File: config.mk
export PLATFORM = ihp-sg13g2
export DESIGN_NAME = jtcps1_vram_arb
export DESIGN_NICKNAME = d
export VERILOG_FILES = /design/src/rtl/jtcps1_vram_pkg.sv /design/src/rtl/jtcps1_vram_slot.sv /design/src/rtl/jtcps1_vram_arb.sv
export SDC_FILE = /design/constraint.sdc
export NUM_CORES = 1
export LEC_CHECK = 0
export BUFFER_PORTS_ARGS = -buffer_cell sg13g2_buf_2
export CORE_ASPECT_RATIO = 1.75
export CORE_MARGIN = 35
export CORE_UTILIZATION = 40
export CTS_BUF_LIST = sg13g2_buf_4 sg13g2_buf_8 sg13g2_buf_16
export DETAILED_ROUTE_END_ITERATION = 8
export GPL_ROUTABILITY_DRIVEN = 1
export SYNTH_ARGS = -nofsm -noshare
export SYNTH_HDL_FRONTEND = slang
export SYNTH_SLANG_ARGS = --single-unit
File: constraint.sdc
create_clock -name clk -period 3.5 [get_ports clk]
set_input_delay 0.35 -clock clk [delete_from_list [all_inputs] [get_ports clk]]
set_output_delay 0.35 -clock clk [all_outputs]
set_load 0.01 [all_outputs]
File: src/rtl/jtcps1_vram_pkg.sv
// Shared constants for the CPS1 video VRAM read arbiter: client indices,
// FSM state encoding and the default word-address width.
package jtcps1_vram_pkg;

    localparam int AW_DEF = 17;

    localparam logic [1:0] CL_PAL = 2'd0;
    localparam logic [1:0] CL_SCR = 2'd1;
    localparam logic [1:0] CL_OBJ = 2'd2;

    typedef enum logic [1:0] {
        IDLE = 2'd0,
        WAIT = 2'd1,
        GAP  = 2'd2
    } state_t;

    // Rotation order used by the arbiter: pal -> scr -> obj -> pal
    function automatic logic [1:0] next_client(input logic [1:0] c);
        return (c == CL_OBJ) ? CL_PAL : c + 2'd1;
    endfunction

endpackage

File: src/rtl/jtcps1_vram_slot.sv
// Per-client result slot: remembers the last word fetched for one client and
// flags ok only while the client still asks for that exact address.
// With JTCPS1_VRAM_CACHE_EN the stored word survives cs drops until clr.
module jtcps1_vram_slot
    import jtcps1_vram_pkg::*;
#(
    parameter int AW = AW_DEF
) (
    input  logic          clk,
    input  logic          rstn,
`ifdef JTCPS1_VRAM_CACHE_EN
    input  logic          clr,
`endif
    input  logic          cs,
    input  logic [AW-1:0] addr,
    input  logic          capture,
    input  logic [AW-1:0] cap_addr,
    input  logic [15:0]   cap_data,
    output logic [15:0]   data,
    output logic          ok
);

    logic [AW-1:0] served_addr;
    logic          valid;

    always_ff @(posedge clk or negedge rstn) begin
        if (!rstn) begin
            served_addr <= '0;
            data        <= '0;
            valid       <= 1'b0;
        end else begin
            if (capture) begin
                served_addr <= cap_addr;
                data        <= cap_data;
            end
`ifdef JTCPS1_VRAM_CACHE_EN
            // A clear racing a capture wins: the word may predate a CPU write
            if (clr)
                valid <= 1'b0;
            else if (capture)
                valid <= 1'b1;
`else
            if (!cs)
                valid <= 1'b0;
            else if (capture)
                valid <= 1'b1;
`endif
        end
    end

    assign ok = cs & valid & (addr == served_addr);

endmodule

File: src/rtl/jtcps1_vram_arb.sv
// VRAM read arbiter: shares one SDRAM read slot between the scroll, object and
// palette fetchers. Optional JTCPS1_VRAM_CACHE_EN keeps words across cs drops.
module jtcps1_vram_arb
    import jtcps1_vram_pkg::*;
#(
    parameter int AW          = AW_DEF,
    parameter bit ROUND_ROBIN = 1'b1
) (
`ifdef JTCPS1_VRAM_CACHE_EN
    input  logic          cache_clr,
`endif
    input  logic          clk,
    input  logic          rstn,
    input  logic [AW-1:0] scr_addr,
    input  logic          scr_cs,
    output logic [15:0]   scr_data,
    output logic          scr_ok,
    input  logic [AW-1:0] obj_addr,
    input  logic          obj_cs,
    output logic [15:0]   obj_data,
    output logic          obj_ok,
    input  logic [AW-1:0] pal_addr,
    input  logic          pal_cs,
    output logic [15:0]   pal_data,
    output logic          pal_ok,
    output logic [AW-1:0] mem_addr,
    output logic          mem_cs,
    input  logic [15:0]   mem_data,
    input  logic          mem_ok,
    output logic          busy
);

    state_t        state;
    logic [1:0]    winner, rr_ptr;
    logic [1:0]    base, c1, c2, grant;
    logic          grant_vld;
    logic [2:0]    cs_v, ok_v, pending, capture;
    logic [AW-1:0] addr_v [3];

    assign cs_v[CL_PAL]   = pal_cs;
    assign cs_v[CL_SCR]   = scr_cs;
    assign cs_v[CL_OBJ]   = obj_cs;
    assign ok_v[CL_PAL]   = pal_ok;
    assign ok_v[CL_SCR]   = scr_ok;
    assign ok_v[CL_OBJ]   = obj_ok;
    assign addr_v[CL_PAL] = pal_addr;
    assign addr_v[CL_SCR] = scr_addr;
    assign addr_v[CL_OBJ] = obj_addr;
    assign pending        = cs_v & ~ok_v;
    assign busy           = (state != IDLE);

    // rr_ptr holds the client searched first; fixed mode always starts at pal
    always_comb begin
        base      = ROUND_ROBIN ? rr_ptr : CL_PAL;
        c1        = next_client(base);
        c2        = next_client(c1);
        grant_vld = |pending;
        grant     = c2;
        if (pending[c1])
            grant = c1;
        if (pending[base])
            grant = base;
    end

    always_comb begin
        for (int i = 0; i < 3; i++)
            capture[i] = (state == WAIT) && mem_ok && (winner == 2'(i));
    end

    always_ff @(posedge clk or negedge rstn) begin
        if (!rstn) begin
            state    <= IDLE;
            mem_cs   <= 1'b0;
            mem_addr <= '0;
            winner   <= CL_PAL;
            rr_ptr   <= CL_PAL;
        end else begin
            case (state)
                IDLE: if (grant_vld) begin
                    winner   <= grant;
                    mem_addr <= addr_v[grant];
                    mem_cs   <= 1'b1;
                    rr_ptr   <= next_client(grant);
                    state    <= WAIT;
                end
                WAIT: if (mem_ok) begin
                    mem_cs <= 1'b0;
                    state  <= GAP;
                end
                GAP:     state <= IDLE;
                default: state <= IDLE;
            endcase
        end
    end

    jtcps1_vram_slot #(.AW(AW)) u_pal (
        .clk(clk), .rstn(rstn),
`ifdef JTCPS1_VRAM_CACHE_EN
        .clr(cache_clr),
`endif
        .cs(pal_cs), .addr(pal_addr), .capture(capture[CL_PAL]),
        .cap_addr(mem_addr), .cap_data(mem_data), .data(pal_data), .ok(pal_ok)
    );

    jtcps1_vram_slot #(.AW(AW)) u_scr (
        .clk(clk), .rstn(rstn),
`ifdef JTCPS1_VRAM_CACHE_EN
        .clr(cache_clr),
`endif
        .cs(scr_cs), .addr(scr_addr), .capture(capture[CL_SCR]),
        .cap_addr(mem_addr), .cap_data(mem_data), .data(scr_data), .ok(scr_ok)
    );

    jtcps1_vram_slot #(.AW(AW)) u_obj (
        .clk(clk), .rstn(rstn),
`ifdef JTCPS1_VRAM_CACHE_EN
        .clr(cache_clr),
`endif
        .cs(obj_cs), .addr(obj_addr), .capture(capture[CL_OBJ]),
        .cap_addr(mem_addr), .cap_data(mem_data), .data(obj_data), .ok(obj_ok)
    );

endmodule
File: ihp-sg13g2_excerpts/config.mk
# Some lines of ihp-sg13g2/config.mk
# A value set with ?= is a default, which the design's own settings replace.
export DONT_USE_CELLS += \
sg13g2_lgcp_1 \
sg13g2_sighold \
sg13g2_slgcp_1 \
sg13g2_dfrbp_2
export IO_PLACER_V ?= Metal2
export IO_PLACER_H ?= Metal3
export MIN_ROUTING_LAYER    ?= Metal2
export MAX_ROUTING_LAYER    ?= Metal5
File: ihp-sg13g2_excerpts/tech.lef
# Some lines of ihp-sg13g2/lef/sg13g2_tech.lef
LAYER Metal1
  TYPE ROUTING ;
  DIRECTION HORIZONTAL ;
  PITCH 0.42 ;
  WIDTH 0.16 ;
END Metal1
LAYER Metal2
  TYPE ROUTING ;
  DIRECTION VERTICAL ;
  PITCH 0.48 ;
  WIDTH 0.20 ;
END Metal2
LAYER Metal3
  TYPE ROUTING ;
  DIRECTION HORIZONTAL ;
  PITCH 0.42 ;
  WIDTH 0.20 ;
END Metal3
LAYER Metal4
  TYPE ROUTING ;
  DIRECTION VERTICAL ;
  PITCH 0.48 ;
  WIDTH 0.20 ;
END Metal4
LAYER Metal5
  TYPE ROUTING ;
  DIRECTION HORIZONTAL ;
  PITCH 0.42 ;
  WIDTH 0.20 ;
END Metal5
# Some lines of ihp-sg13g2/lef/sg13g2_stdcell.lef
SITE CoreSite
  CLASS CORE ;
  SIZE 0.48 BY 3.78 ;
END CoreSite
File: ihp-sg13g2_excerpts/setRC.tcl
# Some lines of ihp-sg13g2/setRC.tcl
# kohm/um and pF/um, for estimates until the routed wires are extracted.
set_layer_rc -layer Metal2 -resistance 2.53519E-03 -capacitance 1.69121E-04
set_layer_rc -layer Metal3 -resistance 1.54329E-03 -capacitance 1.82832E-04
set_layer_rc -layer Metal4 -resistance 6.31424E-04 -capacitance 1.66454E-04
set_layer_rc -layer Metal5 -resistance 6.84051E-04 -capacitance 8.57431E-05
set_wire_rc -signal -resistance 2.07259E-03 -capacitance 1.73072E-04
set_wire_rc -clock -resistance 2.48603E-03 -capacitance 1.44812E-04
File: ihp-sg13g2_excerpts/cells.lib
/* Parts of the Liberty data used for synthesis and timing (excerpt, values as in the source).
   Cells: for some kinds of gate, the type with the most total area after synthesis of run 1. Some
   cells of the worst setup path after layout of run 1 are included. Some of that path's arcs have
   their delay table, with only the index points near the path's slews and loads. Where several
   tables fit an arc's edges, the slowest sets its delay; tables that set no delay on this path are
   left out. Other cells, attributes and tables are omitted. */
/* ihp-sg13g2/lib/sg13g2_stdcell_typ_1p20V_25C.lib */
library (sg13g2_stdcell_typ_1p20V_25C) {
  delay_model : table_lookup;
  capacitive_load_unit (1,pf);
  leakage_power_unit : "1pW";
  time_unit : "1ns";
  voltage_unit : "1V";
  nom_temperature : 25;
  nom_voltage : 1.2;
  operating_conditions (sg13g2_stdcell_typ_1p20V_25C) {
    process : 1;
    temperature : 25;
    voltage : 1.2;
  }
  lu_table_template (TIMING_DELAY_7x7ds1) {
    variable_1 : input_net_transition;
    variable_2 : total_output_net_capacitance;
  }
  cell (sg13g2_a221oi_1) {
    area : 14.5152;
    pin (Y) {
      direction : "output";
      function : "!((A1*A2)+(B1*B2)+C1)";
      timing () {
        related_pin : "B2";
        timing_sense : negative_unate;
        timing_type : combinational;
        when : "(A1 * !A2 * B1 * !C1)";
        cell_rise (TIMING_DELAY_7x7ds1) {
          index_1 ("0.0966, 0.174, 0.3294");
          index_2 ("0.001, 0.0234, 0.039");
          values ( \
            "0.136267, 0.33759, 0.475176", \
            "0.157489, 0.364341, 0.502094", \
            "0.190059, 0.415989, 0.55627" \
          );
        }
      }
    }
    pin (A1) {
      direction : "input";
      capacitance : 0.00296655;
    }
    pin (A2) {
      direction : "input";
      capacitance : 0.00300247;
    }
    pin (B1) {
      direction : "input";
      capacitance : 0.00292453;
    }
    pin (B2) {
      direction : "input";
      capacitance : 0.00302059;
    }
    pin (C1) {
      direction : "input";
      capacitance : 0.0028559;
    }
  }
  cell (sg13g2_and3_2) {
    area : 12.7008;
    pin (X) {
      direction : "output";
      function : "(A*B*C)";
      timing () {
        related_pin : "A";
        timing_sense : positive_unate;
        timing_type : combinational;
        cell_rise (TIMING_DELAY_7x7ds1) {
          index_1 ("0.0186, 0.0966, 0.174, 0.3294");
          index_2 ("0.001, 0.0468");
          values ( \
            "0.112059, 0.200639", \
            "0.146686, 0.235933", \
            "0.174149, 0.264959", \
            "0.216116, 0.310675" \
          );
        }
      }
    }
    pin (A) {
      direction : "input";
      capacitance : 0.00255446;
    }
    pin (B) {
      direction : "input";
      capacitance : 0.00252396;
    }
    pin (C) {
      direction : "input";
      capacitance : 0.00252784;
    }
  }
  cell (sg13g2_dfrbpq_1) {
    area : 48.9888;
    cell_leakage_power : 510.516;
    pin (Q) {
      direction : "output";
      function : "IQ";
    }
    pin (CLK) {
      direction : "input";
      capacitance : 0.00276968;
    }
    pin (D) {
      direction : "input";
      capacitance : 0.00141962;
    }
    pin (RESET_B) {
      direction : "input";
      capacitance : 0.00508666;
    }
    ff (IQ,IQN) {
      clear : "RESET_B'";
      clocked_on : "CLK";
      next_state : "D";
    }
  }
  cell (sg13g2_mux2_1) {
    area : 18.144;
    cell_leakage_power : 246.339;
    pin (X) {
      direction : "output";
      function : "(!S*A0)+(S*A1)";
    }
    pin (A0) {
      direction : "input";
      capacitance : 0.00278055;
    }
    pin (A1) {
      direction : "input";
      capacitance : 0.00288461;
    }
    pin (S) {
      direction : "input";
      capacitance : 0.00505031;
    }
  }
  cell (sg13g2_nand3_1) {
    area : 9.072;
    pin (Y) {
      direction : "output";
      function : "!(A*B*C)";
      timing () {
        related_pin : "C";
        timing_sense : negative_unate;
        timing_type : combinational;
        cell_fall (TIMING_DELAY_7x7ds1) {
          index_1 ("0.3294, 0.6408, 1.263");
          index_2 ("0.001, 0.0234, 0.039");
          values ( \
            "0.123249, 0.295429, 0.395541", \
            "0.153729, 0.37037, 0.482429", \
            "0.191117, 0.4857, 0.621321" \
          );
        }
      }
    }
    pin (A) {
      direction : "input";
      capacitance : 0.00287977;
    }
    pin (B) {
      direction : "input";
      capacitance : 0.00300949;
    }
    pin (C) {
      direction : "input";
      capacitance : 0.00297917;
    }
  }
  cell (sg13g2_nor4_1) {
    area : 10.8864;
    pin (Y) {
      direction : "output";
      function : "!(A+B+C+D)";
      timing () {
        related_pin : "B";
        timing_sense : negative_unate;
        timing_type : combinational;
        cell_rise (TIMING_DELAY_7x7ds1) {
          index_1 ("0.0186, 0.0966");
          index_2 ("0.001, 0.0234, 0.039");
          values ( \
            "0.110973, 0.377816, 0.561058", \
            "0.136035, 0.404107, 0.587948" \
          );
        }
      }
    }
    pin (A) {
      direction : "input";
      capacitance : 0.00298675;
    }
    pin (B) {
      direction : "input";
      capacitance : 0.003003;
    }
    pin (C) {
      direction : "input";
      capacitance : 0.00297233;
    }
    pin (D) {
      direction : "input";
      capacitance : 0.00283259;
    }
  }
  cell (sg13g2_xor2_1) {
    area : 14.5152;
    cell_leakage_power : 184.817;
    pin (X) {
      direction : "output";
      function : "(A^B)";
      timing () {
        related_pin : "B";
        timing_sense : positive_unate;
        timing_type : combinational;
        when : "!A";
        cell_fall (TIMING_DELAY_7x7ds1) {
          index_1 ("0.0186, 0.0966, 0.174");
          index_2 ("0.001, 0.0234");
          values ( \
            "0.0809645, 0.141876", \
            "0.112178, 0.174534", \
            "0.133433, 0.197358" \
          );
        }
      }
    }
    pin (A) {
      direction : "input";
      capacitance : 0.00574527;
    }
    pin (B) {
      direction : "input";
      capacitance : 0.00513561;
    }
  }
}
Use of the excerpt's cells after synthesis of run 1
cells by type
  library cell                   number  total area (µm²)
  dfrbpq_1                       125     6,123.6
  mux2_1                         99      1,796.3
  xor2_1                         37      537.1
  a221oi_1                       18      261.3
  nor4_1                         13      141.5
  nand3_1                        4       36.3
  and3_2                         2       25.4
  types not in the excerpt (26)  176     1,654.7
  total                          474     10,576.1

Cell delays on the worst setup path of the routed design of run 1
Extracted parasitics: loads include the wires, and delays are computed at the effective capacitance, not at the whole load.

start of the path
  path type = flip-flop to flip-flop
  clock arrival at the launching flip-flop = 0.3594 ns

arcs
  library cell  timing arc  edges         wire delay to the input (ns)  input transition (ns)  output load (pF)  arc delay (ns)
  dfrbpq_1      CLK to Q    rise to fall  0.0000                        0.0216                 0.0127            0.1842
  xor2_1        B to X      fall to fall  0.0002                        0.0473                 0.0082            0.1122
  nor4_1        B to Y      fall to rise  0.0001                        0.0710                 0.0242            0.4044
  nand3_1       C to Y      rise to fall  0.0009                        0.4449                 0.0105            0.2147
  o21ai_1       A1 to Y     fall to rise  0.0001                        0.1452                 0.0101            0.1746
  and3_2        A to X      rise to rise  0.0002                        0.1382                 0.0242            0.2068
  nor2_2        B to Y      rise to fall  0.0005                        0.0747                 0.0265            0.0800
  buf_1         A to X      fall to fall  0.0001                        0.0763                 0.0300            0.1477
  buf_1         A to X      fall to fall  0.0004                        0.0987                 0.0349            0.1680
  buf_1         A to X      fall to fall  0.0010                        0.1138                 0.0326            0.1672
  a221oi_1      B2 to Y     fall to rise  0.0007                        0.1071                 0.0053            0.1777

at the end point
  arrival time = 2.4009 ns
  required time = 3.7093 ns
  slack = 1.3085 ns

==> metrics.txt, run 1 <==
fill count 1417; clock latency on the worst-skew pair 0.36 ns; Routed Metal4 length 1.36 mm; YS warnings 1; DR iter-0 viols 275; Pwr Total 6.71 mW; core area 25900 um^2; Synth Flop Type dfrbpq_1; layout cell share with drive strength beyond 1 0.284; Port-buffer cells 142; Tap Cells 0; Inserted Diodes 0; Worst-path clk slew 0.03 ns; Post-Syn Instances 474; Reg2Reg Setup Slack 1.31 ns; first-pass GRT wire length 40.0 mm; Metal3 Usage GRT 0.103; commonest non-fill, non-tap cell in the layout buf_2; CP Class flop to flop; Min Hold Slack 0.175 ns; Post-DP HPWL 22.9 mm; sequential cell area 6120 um^2; number of remaining DRC errors 0; Layout Utilization 0.520; number of max-cap violations 0; Metal2 wire length 14.4 mm; min-delay src pal_cs; register area share after synthesis 0.579; GRT Util Overall 0.0679; Final Skew 0.00752 ns; Startpoint Class flop; DR vias 4489; wire length per cell 40.4 um; TritonCTS clock tree built; max-slew violations 0; Max-Slew Margin vs Limit 0.737; unrepaired setup endpoints after global routing no; syn avg cell area 22.3 um^2; WP data arrival 2.40 ns; Post-CTS Setup Bufs 0; Finished Cell Area 13500 um^2; reg-to-reg startpoint u_scr.served_addr[9]$_DFFE_PN0P_; Placement Setup Slack 1.06 ns; maximum clock frequency 0.456 GHz; drt total wl 27.8 mm; outcome complete, but fails checks; total congestion overflow 0; drt pass-1 iters 4; part of the cycle the worst path needs 0.626; Unique masters post-synth 33; Setup violations, final 0; FP Rows 56; routing usage on Metal4 0.00817; Worst Slack Setup Final 1.31 ns; Layout Nets 761; Initial Utilization 0.408; Fin. Hold Viols 0; # H-tree levels 5; synthesized cell area 10600 um^2; I/O Pins 143; Crit path required time 3.71 ns; Layout Cells excl Fill 689; power per standard cell area 499 nW/um^2; max-fanout violation count 1; post-route ant nets 0; post-synth net total 547; die area 55000 um^2; chip width 193 um; CP Capture Type flop; Hold-fix buffers, CTS 0; setup TNS 0 ns; crit path launch u_scr.served_addr[9]$_DFFE_PN0P_; worst-path fanout max 8; Placed Instances 637; Hold Crit Class primary input to flop; DR WL Metal3 12.0 mm; peak supply drop 4.74 mV; Final min period 2.19 ns; pin slew with the least headroom to its limit 0.660 ns; # resized after CTS 0; Multi-input gate area 4060 um^2; die height 285 um; Area Overhead vs Synth 27.3%; placed instance area 11900 um^2; routability cong. 0.575; root buf cell buf_8; failing checks fanout limit; most frequent cells in the layout buf_2, dfrbpq_1, mux2_1; vias in the first global route 4814; initial antenna violation count 0; largest net degree at the start of global routing 17; TritonCTS Buffers 49; CTS Sinks 125; Pleak 881 nW; Yosys reg bits 125; CTS max path bufs 3; grt Metal2 use 0.168; GRT busiest layer Metal2; DR vias/cell 6.52
## routing by layer
layer   up-vias  share of wire
Metal1     2204              -
Metal2     2143           0.52
Metal3      140           0.43
Metal4        2          0.049
Metal5        -        0.00036
## power breakdown
group / internal [mW] / total (mW) / switching [mW]
logic: 0.809 / 1.60 / 0.789
registers: 2.90 / 3.22 / 0.327
clock network: 1.35 / 1.89 / 0.538
## path summary, 6_finish.rpt
| check | endpoint | cells past startpoint |
|---|---|---|
| max | mem_addr[16]$_DFFE_PN0P_ | 10 |
| min | u_pal.valid$_DFFE_PN0P_ | 3 |
| max reg2reg | mem_addr[16]$_DFFE_PN0P_ | 10 |
| min reg2reg | u_obj.data[7]$_DFFE_PN0P_ | 1 |
| max in group asynchronous | u_scr.data[8]$_DFFE_PN0P_ | 5 |
| min in group asynchronous | u_pal.data[0]$_DFFE_PN0P_ | 1 |
## area by class of cell
type | count | area share
sequential | 125 | 0.455
multi-input combinational | 299 | 0.302
timing repair buffer | 186 | 0.120
clock inverter | 3 | 0.00121
inverter | 27 | 0.0109
clock buffer | 49 | 0.112
## sequential cells by signal (all words and copies together) (netlist names), 2 cells and up
register,cells
state,2
mem_addr,17
u_scr.served_addr,17
u_pal.served_addr,17
u_pal.data,16
u_obj.data,16
winner,2
u_scr.data,16
u_obj.served_addr,17
## cells by family after synthesis
group,after synthesis,synth area share
AO/OA/AOI/OAI,53,0.0559
XOR/XNOR,51,0.0700
buffers and inverters,50,0.0367
flip-flops,125,0.579
multiplexers,99,0.170
AND/OR/NAND/NOR,96,0.0885
## synthesized netlist by cell type, types with 3 or more instances
cell type	instances	share of area
a21o_1	3	0.0036
a221oi_1	18	0.025
and3_1	3	0.0036
and4_1	4	0.0055
buf_1	16	0.011
buf_2	3	0.0026
dfrbpq_1	125	0.58
inv_1	27	0.014
mux2_1	99	0.17
nand2_1	6	0.0041
nand2b_1	5	0.0043
nand3_1	4	0.0034
nand4_1	5	0.0051
nor2_1	19	0.013
nor3_1	5	0.0043
nor4_1	13	0.013
o21ai_1	30	0.026
or2_1	19	0.016
or4_1	3	0.0041
xnor2_1	14	0.019
xor2_1	37	0.051
## worst max-delay path, stage by stage (launching register included)
cell and delay, ns:
dfrbpq_1 0.18, xor2_1 0.11, nor4_1 0.40, nand3_1 0.21, o21ai_1 0.17, and3_2 0.21
nor2_2 0.08, buf_1 0.15, buf_1 0.17, buf_1 0.17, a221oi_1 0.18
(Power assumes the default switching activity.)
==> run 2: changes to the inputs <==
Settings changed: ABC_AREA from default to 1.
Clock period 3.5 ns to 1.9 ns, I/O delays scaled along.
==> metrics.txt, run 2 <==
outcome complete, but fails checks; failing checks fanout limit; core area 29800 um^2 (+15%); Setup violations, final 0 (unchanged); Startpoint Class flop; drt total wl 33.5 mm (+20%); FP Rows 60 (+7.1%); Worst-path clk slew 0.02 ns (about the same); R2R depth 15 (+5); Yosys reg bits 125 (unchanged); Layout Cells excl Fill 1079 (+57%); WP data arrival 1.95 ns (-0.45 ns); Fin. Hold Viols 0 (unchanged); post-synth net total 915 (+67%); CP Capture Type flop; reg-to-reg startpoint u_obj.served_addr[16]$_DFFE_PN0P_; synth top area cells dfrbpq_1, nand2_1, o21ai_1; Finished Cell Area 15200 um^2 (+13%); Port-buffer cells 142 (unchanged); Worst path depth 15 (+5); Pleak 999 nW (+13%); routability cong. 0.540 (-6.1%); # resized after CTS 0 (unchanged); Pwr Total 12.7 mW (+89%); Initial Utilization 0.407 (-0.00150); Max-Slew Margin vs Limit 0.901 (+0.164); pin slew with the least headroom to its limit 0.249 ns (-0.411 ns); max-fanout violation count 1 (unchanged); commonest non-fill, non-tap cell in the layout nand2_1; most common cell in the netlist nand2_1; CTS max path bufs 3 (unchanged); first-pass GRT wire length 47.8 mm (+19%); Hold Crit Endpoint u_obj.data[2]$_DFFE_PN0P_; Crit path required time 2.14 ns (-1.57 ns); maximum clock frequency 0.587 GHz (+29%); total congestion overflow 0 (unchanged); I/O Pins 143 (unchanged); Area Overhead vs Synth 25.0%; delay-heaviest family, CP simple AND/OR/NAND/NOR gates; crit path cell chain xor2_1 -> nor2_1 -> nand2_1 -> nor2_1 -> nand3_1 -> nand3_1 -> nand2_2 -> nand2_2 -> nand2_2 -> inv_2 -> buf_1 -> nor2_1 -> nor2_1 -> nand2_1 -> nand2_2; CP Class flop to flop; min-delay src mem_data[2]; fill count 1817 (+28%); part of the cycle the worst path needs 0.897 (+0.271); DR iter-0 viols 447 (+63%); post-route ant nets 0 (unchanged); r2r endpoint mem_addr[4]$_DFFE_PN0P_; wire length per cell 31.0 um (-23%); synth cell count leaders nand2_1, dfrbpq_1, nor2_1; largest net degree at the start of global routing 17 (unchanged); Placed Instances 1024 (+61%); YS warnings 1 (unchanged); Unique masters post-synth 32 (-3.0%); DR vias/cell 5.95 (-8.7%); initial antenna violation count 0 (unchanged); hold depth 3 (unchanged); Synth Flop Type dfrbpq_1; Inserted Diodes 0 (unchanged); largest area contributor in the netlist dfrbpq_1; Post-DP HPWL 28.3 mm (+24%); Post-Syn Instances 842 (+78%); worst-path fanout max 8 (unchanged); setup TNS 0 ns (unchanged); TritonCTS clock tree built; top cell type's share of synthesized area 0.505 (-0.0742); Final min period 1.70 ns (-0.487 ns); vias in the first global route 6173 (+28%); power per standard cell area 837 nW/um^2 (+68%); Hold Crit Class primary input to flop; root buf cell buf_8; drt pass-1 iters 5 (+1); die height 300 um (+5.4%); placed instance area 13600 um^2 (+14%); Final Skew 0.00704 ns (-0.000474 ns); synthesized cell area 12100 um^2 (+15%); slowest stage delay, CP 0.20 ns (-0.20 ns); Reg2Reg Setup Slack 0.20 ns (-1.11 ns); GRT Util Overall 0.0727 (+0.00474); DR vias 6415 (+43%); most frequent cells in the layout nand2_1, buf_2, dfrbpq_1; TritonCTS Buffers 49 (unchanged); WP buf/inv 2 (-1); Slowest-stage cell, CP dfrbpq_1; Layout Nets 1151 (+51%); CTS Sinks 125 (unchanged); clock latency on the worst-skew pair 0.37 ns (about the same); layout cell share with drive strength beyond 1 0.257 (-0.0278); Tap Cells 0 (unchanged); max-slew violations 0 (unchanged); Layout Utilization 0.508 (-0.0113); peak supply drop 44.4 mV (+840%); number of remaining DRC errors 0 (unchanged); # H-tree levels 5 (unchanged); chip width 202 um (+4.5%); register area share after synthesis 0.505 (-0.0742); syn avg cell area 14.4 um^2 (-35%); die area 60600 um^2 (+10%); unrepaired setup endpoints after global routing no; number of max-cap violations 0 (unchanged)
==> run 2: cell type report <==
cell class	instances	area, um^2	area share
clock inverter	3	16.3	0.00108
timing repair buffer	217	1890	0.124
inverter	108	631	0.0416
sequential	125	6120	0.404
multi-input combinational	577	5000	0.330
clock buffer	49	1500	0.0992
==> run 2: per-stage QoR <==
stage	worst slack [ns]	hold slack, ns
floorplan	0.587	0.267
global placement	0.129	0.277
detailed placement	0.0835	0.282
CTS	0.158	0.0150
global route	0.0147	0.0113
finish	0.195	0.0356
==> run 2: report_power, final <==
part,internal (mW),total [mW],switching [mW]
logic,1.36,3.39,2.03
clock network,2.49,3.49,0.997
registers,5.21,5.80,0.593
total,9.07,12.7,3.62
==> run 2: repair_timing <==
item	4_1_cts	5_1_grt
endpoints found under the setup margin	0	1
hold buffers	1	0
endpoints found under the hold margin	1	0
setup buffers	0	2
==> run 2: metal layers <==
layer   up-vias  GRT usage  routed length, um
Metal1     3233          -                  -
Metal2     2948      0.202              18500
Metal3      232     0.0985              12900
Metal4        2    0.00275               2070
Metal5        -          0                 14
==> run 2: tightest hold or removal path, delay by kind of cell <==
family | cells | cell delay [ns]
buf+inv | 2 | 0.12
compound gates | 1 | 0.06
==> run 2: logic make-up after synthesis <==
group	synth area share
AND/OR/NAND/NOR	0.284
buffers and inverters	0.0830
AO/OA/AOI/OAI	0.100
flip-flops	0.505
XOR/XNOR	0.0275
==> run 2: worst max-delay path by stage <==
stage,startpoint,end,slack (ns)
6_report,u_obj.served_addr[16]$_DFFE_PN0P_,mem_addr[4]$_DFFE_PN0P_,0.20
5_1_grt,u_obj.served_addr[16]$_DFFE_PN0P_,mem_addr[2]$_DFFE_PN0P_,0.01
4_1_cts,u_obj.served_addr[6]$_DFFE_PN0P_,mem_addr[0]$_DFFE_PN0P_,0.16
3_5_place_dp,obj_addr[6],mem_addr[0]$_DFFE_PN0P_,0.08
3_3_place_gp,obj_addr[6],mem_addr[10]$_DFFE_PN0P_,0.13
2_1_floorplan,u_obj.served_addr[14]$_DFFE_PN0P_,mem_addr[16]$_DFFE_PN0P_,0.59
==> run 3: changes to the inputs <==
Settings changed: CORE_UTILIZATION 40 to 41, PLACE_DENSITY from default to 0.66, RECOVER_POWER from default to 50, SYNTH_HIERARCHICAL from default to 1.
==> metrics.txt, run 3 <==
outcome complete, but fails checks; failing checks fanout limit; Layout Nets 1003 (-13%); Placed Instances 877 (-14%); Fin. Hold Viols 0 (unchanged); register area share after synthesis 0.514 (+0.00946); initial antenna violation count 0 (unchanged); root buf cell buf_8; CTS max path bufs 3 (unchanged); Layout Cells excl Fill 931 (-14%); largest net degree at the start of global routing 17 (unchanged); Worst-path clk slew 0.02 ns (about the same); crit path cell chain inv_4 -> nor2_2 -> nor2_1 -> nand2_1 -> nor2_2 -> nand3_1 -> nor2b_1 -> nor2_1 -> nand2_1 -> nand2_1 -> a21oi_2 -> buf_1 -> nand2_1 -> nand2_1 -> nand3_1 -> nand2_1; I/O Pins 143 (unchanged); placed instance area 13400 um^2 (-1.5%); number of max-cap violations 0 (unchanged); Startpoint Class flop; Pwr Total 12.7 mW (about the same); DR vias 5205 (-19%); worst-path fanout max 8 (unchanged); fill count 1656 (-8.9%); post-synth net total 762 (-17%); part of the cycle the worst path needs 0.903 (+0.00620); setup TNS 0 ns (unchanged); # H-tree levels 5 (unchanged); maximum clock frequency 0.583 GHz (-0.69%); die area 58700 um^2 (-3.0%); FP Rows 58 (-3.3%); largest area contributor in the netlist dfrbpq_1; Initial Utilization 0.422 (+0.0155); Crit path top cell by count nand2_1; Post-CTS Setup Bufs 0 (unchanged); Crit path required time 2.14 ns (about the same); Synth Flop Type dfrbpq_1; Pleak 928 nW (-7.1%); Setup violations, final 0 (unchanged); DR iter-0 viols 236 (-47%); Slowest-stage cell, CP buf_1; peak supply drop 10.5 mV (-76%); chip width 199 um (-1.4%); Post-Syn Instances 689 (-18%); TritonCTS Buffers 49 (unchanged); Final Skew 0.00477 ns (-0.00227 ns); most common cell in the netlist nand2_1; GRT Util Overall 0.0658 (-0.00686); Worst Slack Setup Final 0.184 ns (-0.0118 ns); routability cong. 0.545 (+1.0%); CP Class flop to flop; CTS Sinks 125 (unchanged); max-slew violations 0 (unchanged); Hold Crit Class primary input to flop; syn avg cell area 17.3 um^2 (+20%); YS warnings 6 (+5); synth cell count leaders nand2_1, dfrbpq_1, mux2_1; CP Capture Type flop; first-pass GRT wire length 42.1 mm (-12%); commonest non-fill, non-tap cell in the layout nand2_1; Port-buffer cells 142 (unchanged); Post-DP HPWL 23.7 mm (-16%); max-fanout violation count 1 (unchanged); clock latency on the worst-skew pair 0.36 ns (about the same); Inserted Diodes 0 (unchanged); Tap Cells 0 (unchanged); total congestion overflow 0 (unchanged); sequential cell area 6120 um^2 (unchanged); die height 295 um (-1.6%); most frequent cells in the layout nand2_1, dfrbpq_1, buf_2; unrepaired setup endpoints after global routing no; Area Overhead vs Synth 24.9% (about the same); vias in the first global route 5426 (-12%); Max-Slew Margin vs Limit 0.884 (-0.0172); Unique masters post-synth 24 (-25%); Multi-input gate area 4730 um^2 (-5.4%); synth top area cells dfrbpq_1, mux2_1, nand2_1; Yosys reg bits 125 (unchanged); Placement Setup Slack 0.143 ns (+0.0595 ns); drt total wl 29.1 mm (-13%); Finished Cell Area 14900 um^2 (-1.9%); Final min period 1.72 ns (+0.0118 ns); slowest stage delay, CP 0.23 ns (+0.03 ns); post-route ant nets 0 (unchanged); pin slew with the least headroom to its limit 0.292 ns (+0.0432 ns); TritonCTS clock tree built; layout cell share with drive strength beyond 1 0.298 (+0.0408); synthesized cell area 11900 um^2 (-1.8%); WP data arrival 1.96 ns (about the same); number of remaining DRC errors 0 (unchanged); DR vias/cell 5.59 (-6.0%); power per standard cell area 853 nW/um^2 (+2.0%); drt pass-1 iters 4 (-1); core area 28200 um^2 (-5.5%); top cell type's share of synthesized area 0.514 (+0.00946); wire length per cell 31.3 um (+0.74%)
-- run 3: layout make-up --
cell class                      count  share of cell area
Sequential cell                   125               0.412
Multi-Input combinational cell    453               0.318
Timing Repair Buffer              218               0.129
Clock buffer                       49               0.101
Inverter                           83              0.0388
Clock inverter                      3             0.00110
-- run 3: stage by stage --
stage / util / hold slack (ns)
after detailed placement: 0.475 / 0.287
final: 0.527 / 0.0262
after global placement: 0.475 / 0.285
after floorplan: - / 0.267
after global routing: 0.527 / 0.00407
after CTS: 0.530 / 0.000306
-- run 3: power breakdown --
part / internal [mW] / total (mW) / switching, mW
Combinational: 1.58 / 3.32 / 1.74
Sequential: 5.32 / 5.89 / 0.574
Clock: 2.49 / 3.48 / 0.989
-- run 3: cell families after synthesis --
logic type | Yosys count | share of synthesized area
AOI/OAI and AO/OA | 33 | 0.0264
xor gates and xnor gates | 21 | 0.0256
buffers and inverters | 111 | 0.0884
DFF | 125 | 0.514
muxes | 78 | 0.119
and+or+nand+nor | 321 | 0.227
-- run 3: worst paths after layout --
check | start | endpoint | slack [ns] | depth (start not counted)
hold / removal | pal_cs | u_pal/valid$_DFFE_PN0P_ | 0.03 | 3
max in group asynchronous | rstn | u_pal/served_addr[12]$_DFFE_PN0P_ | 0.95 | 4
setup / recovery | u_obj/served_addr[11]$_DFFE_PN0P_ | mem_addr[3]$_DFFE_PN0P_ | 0.18 | 16
setup reg to reg | u_obj/served_addr[11]$_DFFE_PN0P_ | mem_addr[3]$_DFFE_PN0P_ | 0.18 | 16
min in group asynchronous | rstn | mem_addr[0]$_DFFE_PN0P_ | 0.20 | 1
hold reg to reg | u_pal/valid$_DFFE_PN0P_ | u_pal/valid$_DFFE_PN0P_ | 0.29 | 2
-- run 3: critical path, delay by kind of cell, from the launching register on --
family                 cells  cell delay [ns]
AO/OA/AOI/OAI              1             0.17
flip-flops                 1             0.18
AND/OR/NAND/NOR           13             0.98
buffers and inverters      2             0.27
-- run 3: layer usage --
metal   GRT usage  wire (um)  up-vias
Metal5          0          0        -
Metal4    0.00263        884        0
Metal3      0.100      12400      107
Metal2      0.166      15800     2327
Metal1          -          -     2771
-- run 3: repair_timing --
item,4_1_cts,5_1_grt
hold buffers,2,0
resized for setup,0,0
endpoints found under the setup margin,0,0
endpoints found under the hold margin,2,0
